--- src/rtl/sync_link_ctrl_pkg.sv ---
// Shared definitions for the byte-lane sync controller: lane state encoding and default comma symbol.
package sync_link_ctrl_pkg;

  typedef enum logic [1:0] {
    LOS   = 2'd0,
    ACQ   = 2'd1,
    SYNC  = 2'd2,
    CHECK = 2'd3
  } link_state_e;

  localparam logic [7:0] COMMA_DEF = 8'hBC;

  function automatic logic is_locked(input link_state_e s);
    return (s == SYNC) || (s == CHECK);
  endfunction

endpackage

--- src/rtl/sync_link_ctrl_timeout_cnt.sv ---
// Acquisition watchdog: counts enabled cycles, flags terminal count combinationally and wraps to 0.
module link_timeout_cnt #(
  parameter int TIMEOUT = 64
) (
  input  logic clk_4f,
  input  logic reset,
  input  logic clr,
  input  logic en,
  output logic tc
);

  localparam int TW = (TIMEOUT > 1) ? $clog2(TIMEOUT) : 1;
  localparam logic [TW-1:0] TC_VAL = TW'(TIMEOUT - 1);

  logic [TW-1:0] to_cnt;

  // tc does not depend on clr, so the caller may derive clr from its next state
  assign tc = en && (to_cnt == TC_VAL);

  always_ff @(posedge clk_4f or negedge reset) begin
    if (!reset)
      to_cnt <= '0;
    else if (clr || tc)
      to_cnt <= '0;
    else if (en)
      to_cnt <= to_cnt + TW'(1);
  end

endmodule

--- src/rtl/sync_link_ctrl.sv ---
// Byte-lane comma lock controller with loss hysteresis and acquisition timeout.
// Optional saturating error counter enabled by defining SYNC_LINK_ERR_COUNT_EN.
module sync_link_ctrl
  import sync_link_ctrl_pkg::*;
#(
  parameter int                DATA_W     = 8,
  parameter logic [DATA_W-1:0] COMMA      = COMMA_DEF,
  parameter int                ACQ_COUNT  = 4,
  parameter int                LOSS_COUNT = 3,
  parameter int                GOOD_COUNT = 2,
  parameter int                TIMEOUT    = 64,
  parameter int                ERR_W      = 8
) (
  input  logic              clk_4f,
  input  logic              reset,
  input  logic [DATA_W-1:0] data_in,
  input  logic              active_in,
  input  logic              err_in,
  output logic [DATA_W-1:0] data_out,
  output logic              valid_out,
  output logic              sync_ok,
  output logic [1:0]        state_o,
  output logic              resync_req
`ifdef SYNC_LINK_ERR_COUNT_EN
  ,
  output logic [ERR_W-1:0]  err_cnt,
  input  logic              err_clr
`endif
);

  localparam int AW = $clog2(ACQ_COUNT + 1);
  localparam int BW = $clog2(LOSS_COUNT + 1);
  localparam int GW = $clog2(GOOD_COUNT + 1);
  localparam logic [AW-1:0] ACQ_LAST  = AW'(ACQ_COUNT - 1);
  localparam logic [BW-1:0] LOSS_LAST = BW'(LOSS_COUNT - 1);
  localparam logic [GW-1:0] GOOD_LAST = GW'(GOOD_COUNT - 1);

  link_state_e       state_q, state_d;
  logic [AW-1:0]     acq_cnt, acq_d;
  logic [BW-1:0]     bad_cnt, bad_d;
  logic [GW-1:0]     good_cnt, good_d;
  logic              bad, comma, good, locked, fwd, tc, lol, to_en, to_clr;
  logic [DATA_W-1:0] data_p1;
  logic              vld_p1, sync_p1, rs_p1;

  assign bad    = !active_in || err_in;
  assign good   = !bad;
  assign comma  = good && (data_in == COMMA);
  assign locked = is_locked(state_q);
  assign fwd    = locked && good && (data_in != COMMA);
  assign lol    = (state_q == CHECK) && (state_d == LOS);
  assign to_en  = !locked;
  assign to_clr = locked || (state_d == SYNC);

  link_timeout_cnt #(.TIMEOUT(TIMEOUT)) u_timeout (
    .clk_4f (clk_4f),
    .reset  (reset),
    .clr    (to_clr),
    .en     (to_en),
    .tc     (tc)
  );

  always_comb begin
    state_d = state_q;
    acq_d   = acq_cnt;
    bad_d   = bad_cnt;
    good_d  = good_cnt;
    case (state_q)
      LOS: if (comma) begin
        state_d = ACQ;
        acq_d   = AW'(1);
      end
      ACQ: if (comma) begin
        if (acq_cnt == ACQ_LAST) begin
          state_d = SYNC;
          acq_d   = '0;
        end else begin
          acq_d = acq_cnt + AW'(1);
        end
      end else begin
        state_d = LOS;
        acq_d   = '0;
      end
      SYNC: if (bad) begin
        state_d = CHECK;
        bad_d   = BW'(1);
        good_d  = '0;
      end
      CHECK: if (bad) begin
        good_d = '0;
        if (bad_cnt == LOSS_LAST) begin
          state_d = LOS;
          bad_d   = '0;
        end else begin
          bad_d = bad_cnt + BW'(1);
        end
      end else if (good_cnt == GOOD_LAST) begin
        state_d = SYNC;
        bad_d   = '0;
        good_d  = '0;
      end else begin
        good_d = good_cnt + GW'(1);
      end
      default: state_d = LOS;
    endcase
    // A stalled acquisition restarts from scratch even if this byte is a comma
    if (tc) begin
      state_d = LOS;
      acq_d   = '0;
    end
  end

  always_ff @(posedge clk_4f or negedge reset) begin
    if (!reset) begin
      state_q  <= LOS;
      acq_cnt  <= '0;
      bad_cnt  <= '0;
      good_cnt <= '0;
    end else begin
      state_q  <= state_d;
      acq_cnt  <= acq_d;
      bad_cnt  <= bad_d;
      good_cnt <= good_d;
    end
  end

  // ---- stage p1: registered forwarded byte and status ----
  always_ff @(posedge clk_4f or negedge reset) begin
    if (!reset) begin
      data_p1 <= '0;
      vld_p1  <= 1'b0;
      sync_p1 <= 1'b0;
      rs_p1   <= 1'b0;
    end else begin
      vld_p1  <= fwd;
      sync_p1 <= locked;
      rs_p1   <= tc;
      if (fwd)
        data_p1 <= data_in;
    end
  end

  assign data_out   = data_p1;
  assign valid_out  = vld_p1;
  assign sync_ok    = sync_p1;
  assign resync_req = rs_p1;
  assign state_o    = state_q;

`ifdef SYNC_LINK_ERR_COUNT_EN
  logic [ERR_W-1:0] err_q;
  logic [1:0]       err_step;

  function automatic logic [ERR_W-1:0] sat_add(input logic [ERR_W-1:0] a, input logic [1:0] step);
    logic [ERR_W+1:0] sum;
    sum = {2'b00, a} + (ERR_W + 2)'(step);
    if (sum > {2'b00, {ERR_W{1'b1}}})
      return {ERR_W{1'b1}};
    return sum[ERR_W-1:0];
  endfunction

  // A loss-of-lock byte is both a bad byte and a lock event, so it scores twice
  assign err_step = {1'b0, locked && bad} + {1'b0, lol};

  always_ff @(posedge clk_4f or negedge reset) begin
    if (!reset)
      err_q <= '0;
    else if (err_clr)
      err_q <= '0;
    else
      err_q <= sat_add(err_q, err_step);
  end

  assign err_cnt = err_q;
`endif

endmodule
--- config.mk ---
export PLATFORM = ihp-sg13g2
export DESIGN_NAME = sync_link_ctrl
export DESIGN_NICKNAME = d
export VERILOG_FILES = /design/src/rtl/sync_link_ctrl_pkg.sv /design/src/rtl/sync_link_ctrl_timeout_cnt.sv /design/src/rtl/sync_link_ctrl.sv
export SDC_FILE = /design/constraint.sdc
export NUM_CORES = 1
export LEC_CHECK = 0
export BUFFER_PORTS_ARGS = -buffer_cell sg13g2_buf_4
export CAP_MARGIN = 20
export CORE_MARGIN = 20
export CORE_UTILIZATION = 35
export CTS_CLUSTER_SIZE = 6
export DETAILED_ROUTE_END_ITERATION = 10
export REMOVE_ABC_BUFFERS = 1
export SETUP_SLACK_MARGIN = 0.2
export SLEW_MARGIN = 20
export SYNTH_ARGS = -nofsm -noshare
export SYNTH_HDL_FRONTEND = slang
export SYNTH_SLANG_ARGS = --single-unit
--- constraint.sdc ---
create_clock -name clk_4f -period 1.4 [get_ports clk_4f]
set_clock_uncertainty 0.05 [all_clocks]
set_input_delay 0.14 -clock clk_4f [delete_from_list [all_inputs] [get_ports clk_4f]]
set_output_delay 0.14 -clock clk_4f [all_outputs]
set_load 0.02 [all_outputs]
==> results.sh, run 1 <==
export IMPL_status="finished clean"
export IMPL_grt_pass1_vias=952
export IMPL_clock_latency_ns=0.19
export IMPL_wl_metal2_mm=2.12
export IMPL_netlist_area_sq_um=2140
export IMPL_min_period_over_period_pct=76.9
export IMPL_grtUsageTotal_pct=3.94
export IMPL_cts_num_sinks=26
export IMPL_crit_type="register to register"
export IMPL_crit_path_start_kind="register"
export IMPL_drv_cap=0
export IMPL_root_buffer="buf_4"
export IMPL_clock_path_buffers=2
export IMPL_layoutNonFillerInstCount=151
export IMPL_clk_pin_slew_ns=0.05
export IMPL_io_pins=25
export IMPL_max_slew_margin_pct=88.2
export IMPL_crit_slowest_cell="dfrbpq_1"
export IMPL_die_w_microns=118
export IMPL_crit_start="state_o[1]"
export IMPL_synth_seq_cells=26
export IMPL_syn_inst=113
export IMPL_gp_congestion=0.497
export IMPL_cp_depth=4
export IMPL_drtPass1Iterations=4
export IMPL_worstMarginPinSlew_ns=0.296
export IMPL_fin_nets=163
export IMPL_worstPathRequired_ns=1.43
export IMPL_finalHoldViolCount=0
export IMPL_power_leakage_nw=199
export IMPL_dr_wl_metal3_mm=1.50
export IMPL_grt_max_degree=9
export IMPL_r2r_end="data_out[2]"
export IMPL_coreArea_sq_um=5580
export IMPL_start_util_pct=38.3
export IMPL_worstSetupEndpoint="data_out[2]"
export IMPL_grt_pass1_wl_mm=5.97
export IMPL_path_buf_inv=2
export IMPL_setup_viol=0
export IMPL_viasPerCell=5.97
export IMPL_cts_tree="built"
export IMPL_cts_htree_levels=2
export IMPL_drc=0
export IMPL_yosys_warnings=1
export IMPL_hpwl_mm=2.97
export IMPL_wl_mm=3.67
export IMPL_wl_metal4_microns=49
export IMPL_peakVddDrop_v=0.00649
export IMPL_rows=19
export IMPL_yosysUniqueCellTypes=25
export IMPL_multi_input_area_sq_um=807
export IMPL_seq_area_sq_um=1270
export IMPL_syn_to_final_growth_pct=23.1
export IMPL_seq_area_frac_synth_pct=59.6
export IMPL_antenna_found_initial=0
export IMPL_port_buffer_count=24
export IMPL_cts_made_buffers=5
export IMPL_finalSetupTns_ns=0
export IMPL_critPathArrivalTime_ns=1.10
export IMPL_path_max_fanout=7
export IMPL_path_cells="inv_1, nor3_2, buf_2, mux2_1"
export IMPL_report_final_slew_viol_count=0
export IMPL_ant_nets=0
export IMPL_p_per_area_nw_per_um2=518
export IMPL_rsz0062_at_grt="false"
export IMPL_holdCritPathClass="primary input to register"
export IMPL_path_delay_family="buffers and inverters"
export IMPL_vias=901
export IMPL_taps=0
export IMPL_fin_crit_ns=1.08
export IMPL_grt_overflow=0
export IMPL_num_antenna_cells=0
export IMPL_die_area_sq_um=14000
export IMPL_reg2regPathDepth=4
export IMPL_r2r_start="state_o[1]"
export IMPL_max_freq_mhz=929
export IMPL_drv_fanout=0
export IMPL_slowest_delay_ns=0.25
export IMPL_wl_per_cell_microns=24.3
export IMPL_drt_initial_drc_count=46
export IMPL_die_height_microns=118
export IMPL_reg2reg_setup_slack_ns=0.32
export IMPL_numPlacedInstances=142
export IMPL_cp_end_kind="register"
export IMPL_drive_gt1_share_pct=21.9
export IMPL_syn_avg_cell_area_sq_um=18.9
export IMPL_fillers=332
## power by group
| group | switching [mW] | internal (mW) |
|---|---|---|
| combinational | 0.0293 | 0.0331 |
| sequential | 0.00438 | 1.01 |
| clock | 0.153 | 0.136 |
## cell usage after synthesis
library cell | count | area share (%)
a21o_1 | 1 | 0.59
a21oi_1 | 7 | 3.0
a22oi_1 | 1 | 0.51
and2_1 | 3 | 1.3
and3_1 | 2 | 1.2
and3_2 | 1 | 0.59
and4_1 | 1 | 0.68
buf_1 | 5 | 1.7
dfrbpq_1 | 26 | 60
inv_1 | 5 | 1.3
mux2_1 | 8 | 6.8
nand2_1 | 7 | 2.4
nand2b_1 | 2 | 0.85
nand3_1 | 5 | 2.1
nand3b_1 | 1 | 0.59
nand4_1 | 3 | 1.5
nor2_1 | 10 | 3.4
nor2b_1 | 3 | 1.3
nor3_1 | 5 | 2.1
nor4_1 | 2 | 1.0
o21ai_1 | 9 | 3.8
or2_1 | 1 | 0.42
or3_1 | 1 | 0.59
xnor2_1 | 2 | 1.4
xor2_1 | 2 | 1.4
## final cells by class
| cell class | count | area share [%] |
|---|---|---|
| inverter | 5 | 1.03 |
| clock inverter | 2 | 0.414 |
| timing repair buffer | 36 | 16.7 |
| sequential | 26 | 48.4 |
| clock buffer | 5 | 2.76 |
| multi-input combinational | 77 | 30.7 |
## cells by family (layout without fill, tap and decap cells)
kind of cell | Yosys count | count (layout) | synth area share (%)
xor gates and xnor gates | 4 | 4 | 2.72
buffers and inverters | 10 | 48 | 2.97
DFF | 26 | 26 | 59.6
AOI/OAI and AO/OA | 18 | 18 | 7.89
muxes | 8 | 8 | 6.79
and+or+nand+nor | 47 | 47 | 20.0
## worst min path at each step
stage	from	end	depth (start not counted)
6_report	data_in[1]	data_out[1]	2
5_1_grt	data_in[3]	data_out[3]	2
4_1_cts	data_in[1]	data_out[1]	2
3_5_place_dp	state_o[1]	sync_ok	0
3_3_place_gp	acq_cnt[2]	acq_cnt[2]	2
2_1_floorplan	reset	acq_cnt[0]	0
## layer usage
layer | global-route usage (%) | share of wire, %
Metal2 | 10.2 | 58
Metal4 | 0 | 1.3
Metal5 | 0 | 0
Metal3 | 6.06 | 41
## placed cells by master (no fill, tap or decap), drive strengths merged
master and count:
buf 41, dfrbpq 26, nor2 10, o21ai 9, mux2 8, inv 7
nand2 7, a21oi 7, nand3 5, nor3 5, nand4 3, nor2b 3
and2 3, and3 3, nand2b 2, nor4 2, xor2 2, xnor2 2
nand3b 1, a22oi 1, or2 1, and4 1, or3 1, a21o 1
## what timing repair did
item,CTS,global route
resized for setup,1,1
setup buffers,0,2
setup endpoints to repair,6,8
pin swaps,0,1
hold buffers,0,0
## flip-flops by register name, summed over array words and instances (netlist names)
register / cells
state_o: 2
u_timeout.to_cnt: 6
good_cnt: 2
bad_cnt: 2
acq_cnt: 3
resync_req: 1
data_out: 8
valid_out: 1
sync_ok: 1
## per-stage QoR
| step | power, mW | setup slack, ns | hold slack (ns) | util, % | instance area [sq um] |
|---|---|---|---|---|---|
| after floorplan | 1.04 | 0.0218 | 0.187 | - | 2100 |
| after global placement | 1.09 | 0.201 | 0.206 | 45.2 | 2520 |
| after detailed placement | 1.09 | 0.176 | 0.220 | 45.2 | 2520 |
| after CTS | 1.37 | 0.209 | 0.0833 | 46.7 | 2610 |
| after global routing | 1.39 | 0.229 | 0.0832 | 47.1 | 2630 |
| final | 1.36 | 0.323 | 0.0876 | 47.1 | 2630 |
Power figures use the tool's default switching activity.
==> inputs of run 2 (changes only) <==
Clock period 1.4 ns to 0.9 ns, I/O delays scaled along.
==> run 2 against run 1 <==
The run now ends with negative setup slack unresolved. Sequential share of layout area fell by 8.1 points. Core utilization rose by 9.6 points. Via count rose by 16%. Final cell count rose by 21%. First-iteration DRC count did not move. Power rose by 58%. Critical endpoint is now acq_cnt[1]. Largest cell class unchanged. Largest power group unchanged. Highest routed layer unchanged.
==> results.sh, run 2 (same netlist as run 1, synthesis figures left out) <==
export IMPL_p_clk_share_pct=21.8
export IMPL_worstPathRequired_ns=0.92
export IMPL_pwr_share_comb_pct=5.0
export IMPL_grt_overflow=0
export IMPL_wl_metal4_microns=53
export IMPL_num_antenna_cells=0
export IMPL_crit_type="register to register"
export IMPL_worstMarginPinSlew_ns=0.211
export IMPL_grt_max_degree=9
export IMPL_drt_initial_drc_count=46
export IMPL_p_seq_share_pct=73.2
export IMPL_syn_to_final_growth_pct=48.2
export IMPL_largest_reg_flops=8
export IMPL_seq_area_sq_um=1280
export IMPL_clock_latency_ns=0.19
export IMPL_finalHoldViolCount=0
export IMPL_finalWorstSetupSlack_ns=-0.0923
export IMPL_vias=1045
export IMPL_violations="negative setup slack"
export IMPL_max_freq_mhz=1010
export IMPL_antenna_found_initial=0
export IMPL_cts_num_sinks=26
export IMPL_clock_path_buffers=2
export IMPL_holdCritPathClass="primary input to register"
export IMPL_worstHoldPathCells=2
export IMPL_root_buffer="buf_4"
export IMPL_multi_input_area_sq_um=860
export IMPL_die_height_microns=118
export IMPL_peakVddDrop_v=0.00335
export IMPL_fin_crit_ns=0.992
export IMPL_drive_gt1_share_pct=34.1
export IMPL_fillers=294
export IMPL_cts_htree_levels=2
export IMPL_grt_pass1_wl_mm=6.96
export IMPL_crit_path_start_kind="register"
export IMPL_hpwl_mm=3.18
export IMPL_rows=19
export IMPL_setup_viol=10
export IMPL_p_per_area_nw_per_um2=678
export IMPL_drc=0
export IMPL_p_sw_mw=0.313
export IMPL_wl_mm=4.37
export IMPL_design_area_sq_um=3170
export IMPL_drv_fanout=0
export IMPL_final_cell_mix="buf_4, buf_1, dfrbpq_1"
export IMPL_top_layer_used="Metal4"
export IMPL_layout_commonest_cell="buf_4"
export IMPL_gp_congestion=0.496
export IMPL_path_max_fanout=4
export IMPL_drv_cap=0
export IMPL_status="finished, violations left"
export IMPL_taps=0
export IMPL_die_w_microns=118
export IMPL_cts_hold_buf=0
export IMPL_min_period_over_period_pct=110
export IMPL_cp_end_kind="register"
export IMPL_dr_wl_metal3_mm=1.70
export IMPL_coreArea_sq_um=5580
export IMPL_cts_made_buffers=5
export IMPL_wl_metal2_mm=2.62
export IMPL_power_leakage_nw=178
export IMPL_rsz0062_at_grt="true"
export IMPL_drtPass1Iterations=4
export IMPL_p_sw_share_pct=14.6
export IMPL_report_final_slew_viol_count=0
export IMPL_max_slew_margin_pct=91.6
export IMPL_start_util_pct=38.3
export IMPL_port_buffer_count=24
export IMPL_viasPerCell=5.74
export IMPL_grt_pass1_vias=1104
export IMPL_die_area_sq_um=14000
export IMPL_wl_per_cell_microns=24.0
export IMPL_clk_pin_slew_ns=0.05
export IMPL_critPathArrivalTime_ns=1.02
export IMPL_place_area_sq_um=2730
export IMPL_p_int_mw=1.83
export IMPL_grtUsageTotal_pct=4.59
export IMPL_reg2regPathDepth=6
export IMPL_fin_nets=194
export IMPL_finalHoldWorstSlack_ns=0.0402
export IMPL_finalSetupTns_ns=-0.522
export IMPL_io_pins=25
export IMPL_ant_nets=0
export IMPL_cts_tree="built"
-- run 2: cell types whose count changed in the layout (fill, tap and decap cells not counted), moves of 4 or more --
| cell | change |
|---|---|
| buf_1 | +16 |
| buf_2 | +7 |
| buf_8 | +6 |
| buf_16 | +4 |
-- run 2: path summary, 6_finish.rpt --
path                                     start     endpoint  slack (ns)
min in group asynchronous                reset  good_cnt[0]        0.05
setup reg to reg           u_timeout.to_cnt[1]   acq_cnt[1]       -0.09
hold reg to reg                     acq_cnt[2]   acq_cnt[2]        0.23
hold / removal                      data_in[5]  data_out[5]        0.04
max in group asynchronous                reset  data_out[4]        0.49
setup / recovery           u_timeout.to_cnt[1]   acq_cnt[1]       -0.09
-- run 2: timing repair --
item / 4_1_cts / 5_1_grt
setup buffers: 3 / 5
resized for setup: 26 / 13
endpoints found under the setup margin: 26 / 26
pin swaps: 10 / 4
hold endpoints to repair: 0 / 0
-- run 2: cell type report --
class / instances / share of cell area (%)
sequential: 26 / 40.3
timing repair buffer: 67 / 28.8
clock buffer: 5 / 2.29
multi-input combinational: 77 / 27.1
clock inverter: 2 / 0.344
inverter: 5 / 1.09
-- run 2: worst max-delay path: stages (launching register included) --
cell and delay (ns):
dfrbpq_1 0.19, and3_2 0.15, buf_2 0.10, and4_1 0.17, nor4_1 0.05, o21ai_1 0.10
nand3_1 0.08
-- run 2: per-stage QoR --
| step | instances | util (%) | power (mW) | worst slack (ns) |
|---|---|---|---|---|
| after global placement | 167 | 48.8 | 1.69 | -0.126 |
| after global routing | 182 | 56.7 | 2.21 | -0.180 |
| after CTS | 177 | 53.6 | 2.16 | -0.102 |
| final | 182 | 56.7 | 2.15 | -0.0923 |
| after detailed placement | 167 | 48.8 | 1.70 | -0.174 |
| after floorplan | 108 | - | 1.62 | -0.478 |
-- run 2: power by group through the flow --
stage | registers [mW] | clock network [mW] | logic (mW)
floorplan | 1.60 | 0 | 0.0216
global placement | 1.59 | 0 | 0.103
detailed placement | 1.59 | 0 | 0.104
CTS | 1.57 | 0.480 | 0.106
global route | 1.57 | 0.521 | 0.116
finish | 1.57 | 0.469 | 0.107
-- run 2: metal layers --
layer | vias to the layer above | track usage, %
Metal3 | 15 | 6.55
Metal2 | 475 | 12.4
Metal4 | 0 | 0.171
Metal5 | - | 0
Metal1 | 555 | -
==> inputs of run 3 (changes only) <==
Settings changed: CELL_PAD_IN_SITES_DETAIL_PLACEMENT from default to 1, CELL_PAD_IN_SITES_GLOBAL_PLACEMENT from default to 2, CORE_UTILIZATION 35 to 33, PLACE_DENSITY_LB_ADDON from default to 0.1.
==> run 3 against run 2 <==
The flow still finishes with violations (negative setup slack). Non-clock buffer count rose by 2. First-iteration DRC count did not move. Die area rose by 4.0%. Combinational power rose by 5%. Cell area barely moved. Final cell count rose by 1.1%. Largest cell class unchanged.
==> results.sh, run 3 (same netlist as run 1, synthesis figures left out) <==
export IMPL_status="finished, violations left"
export IMPL_violations="negative setup slack"
export IMPL_cts_tree="built"
export IMPL_finalHoldViolCount=0
export IMPL_path_max_fanout=4
export IMPL_syn_to_final_growth_pct=48.1
export IMPL_grt_overflow=0
export IMPL_cts_made_buffers=5
export IMPL_gp_congestion=0.473
export IMPL_root_buffer="buf_4"
export IMPL_fin_crit_ns=0.971
export IMPL_drc=0
export IMPL_dr_wl_metal3_mm=2.11
export IMPL_wl_metal2_mm=2.72
export IMPL_critPathArrivalTime_ns=1.00
export IMPL_p_sw_mw=0.319
export IMPL_grtUsageTotal_pct=4.52
export IMPL_coreArea_sq_um=6060
export IMPL_clock_latency_ns=0.20
export IMPL_drive_gt1_share_pct=35.3
export IMPL_pwr_share_comb_pct=5.2
export IMPL_viasPerCell=5.77
export IMPL_power_leakage_nw=192
export IMPL_die_height_microns=120
export IMPL_clock_path_buffers=2
export IMPL_p_clk_share_pct=21.9
export IMPL_taps=0
export IMPL_wl_per_cell_microns=26.5
export IMPL_finalWorstSetupSlack_ns=-0.0708
export IMPL_setup_viol=6
export IMPL_start_util_pct=35.3
export IMPL_p_int_mw=1.83
export IMPL_final_cell_mix="buf_4, buf_1, dfrbpq_1"
export IMPL_peakVddDrop_v=0.0103
export IMPL_numPlacedInstances=166
export IMPL_grt_pass1_wl_mm=7.00
export IMPL_port_buffer_count=24
export IMPL_fin_util_pct=52.2
export IMPL_clk_pin_slew_ns=0.05
export IMPL_cts_htree_levels=2
export IMPL_layoutNonFillerInstCount=184
export IMPL_crit_type="register to register"
export IMPL_place_area_sq_um=2710
export IMPL_holdCritPathClass="primary input to register"
export IMPL_drt_initial_drc_count=46
export IMPL_worstPathRequired_ns=0.93
export IMPL_pre_cts_slack_ns=-0.161
export IMPL_cts_num_sinks=26
export IMPL_cp_end_kind="register"
export IMPL_grt_pass1_vias=1117
export IMPL_vias=1061
export IMPL_largest_reg_flops=8
export IMPL_wl_mm=4.88
export IMPL_crit_path_start_kind="register"
export IMPL_drv_fanout=0
export IMPL_max_slew_margin_pct=93.3
export IMPL_p_sw_share_pct=14.8
export IMPL_drv_cap=0
export IMPL_max_freq_mhz=1030
export IMPL_p_seq_share_pct=72.9
export IMPL_worstMarginPinSlew_ns=0.168
export IMPL_antenna_found_initial=0
export IMPL_design_area_sq_um=3170
export IMPL_report_final_slew_viol_count=0
export IMPL_fin_nets=196
export IMPL_cts_hold_buf=0
export IMPL_rsz0062_at_grt="true"
export IMPL_ant_nets=0
export IMPL_die_w_microns=120
export IMPL_drtPass1Iterations=4
export IMPL_rows=20
export IMPL_io_pins=25
export IMPL_reg2reg_setup_slack_ns=-0.07
export IMPL_num_antenna_cells=0
export IMPL_hpwl_mm=3.30
export IMPL_die_area_sq_um=14500
export IMPL_p_per_area_nw_per_um2=680
export IMPL_min_period_over_period_pct=108
export IMPL_wl_metal4_microns=44
export IMPL_grt_max_degree=9
==> run 3: stage by stage <==
stage / hold WS (ns) / setup TNS, ns / power (mW)
after floorplan: 0.137 / -5.60 / 1.62
after global placement: 0.214 / -2.21 / 1.69
after detailed placement: 0.214 / -2.57 / 1.70
after CTS: 0.0297 / -0.282 / 2.17
after global routing: 0.0199 / -0.690 / 2.23
final: 0.0391 / -0.326 / 2.15
==> run 3: worst max-delay path, cell delays in order (launching register included) <==
cell and delay (ns):
dfrbpq_1 0.19, and3_2 0.15, nand4_1 0.12, buf_2 0.12, buf_2 0.08, o21ai_1 0.05
a21oi_1 0.08
==> run 3: power by group through the flow <==
stage	sequential, mW	combinational, mW	clock (mW)
floorplan	1.60	0.0216	0
global route	1.57	0.121	0.539
detailed placement	1.59	0.105	0
finish	1.57	0.112	0.471
global placement	1.59	0.103	0
CTS	1.57	0.108	0.490
==> run 3: path summary, 6_finish.rpt <==
| check | startpoint | end | depth (start not counted) |
|---|---|---|---|
| hold / removal | data_in[1] | data_out[1] | 2 |
| setup / recovery | u_timeout.to_cnt[1] | acq_cnt[2] | 6 |
| max in group asynchronous | reset | u_timeout.to_cnt[1] | 2 |
| setup reg to reg | u_timeout.to_cnt[1] | acq_cnt[2] | 6 |
| hold reg to reg | good_cnt[1] | good_cnt[1] | 1 |
| min in group asynchronous | reset | acq_cnt[1] | 1 |
==> run 3: final cells by class <==
type	count	area, sq um
clock buffer	5	72.6
inverter	5	32.7
timing repair buffer	69	893
multi-input combinational	77	880
clock inverter	2	10.9
sequential	26	1280
fill	388	2890
==> run 3: what timing repair did <==
| action | 4_1_cts | 5_1_grt |
|---|---|---|
| pin swaps | 10 | 11 |
| endpoints found under the setup margin | 27 | 27 |
| resized for setup | 25 | 17 |
| setup buffers | 4 | 7 |
==> run 3: per-layer routing <==
metal | vias up | GRT usage, %
Metal1 | 557 | -
Metal4 | 2 | 0
Metal5 | - | 0
Metal2 | 494 | 11.0
Metal3 | 8 | 7.48
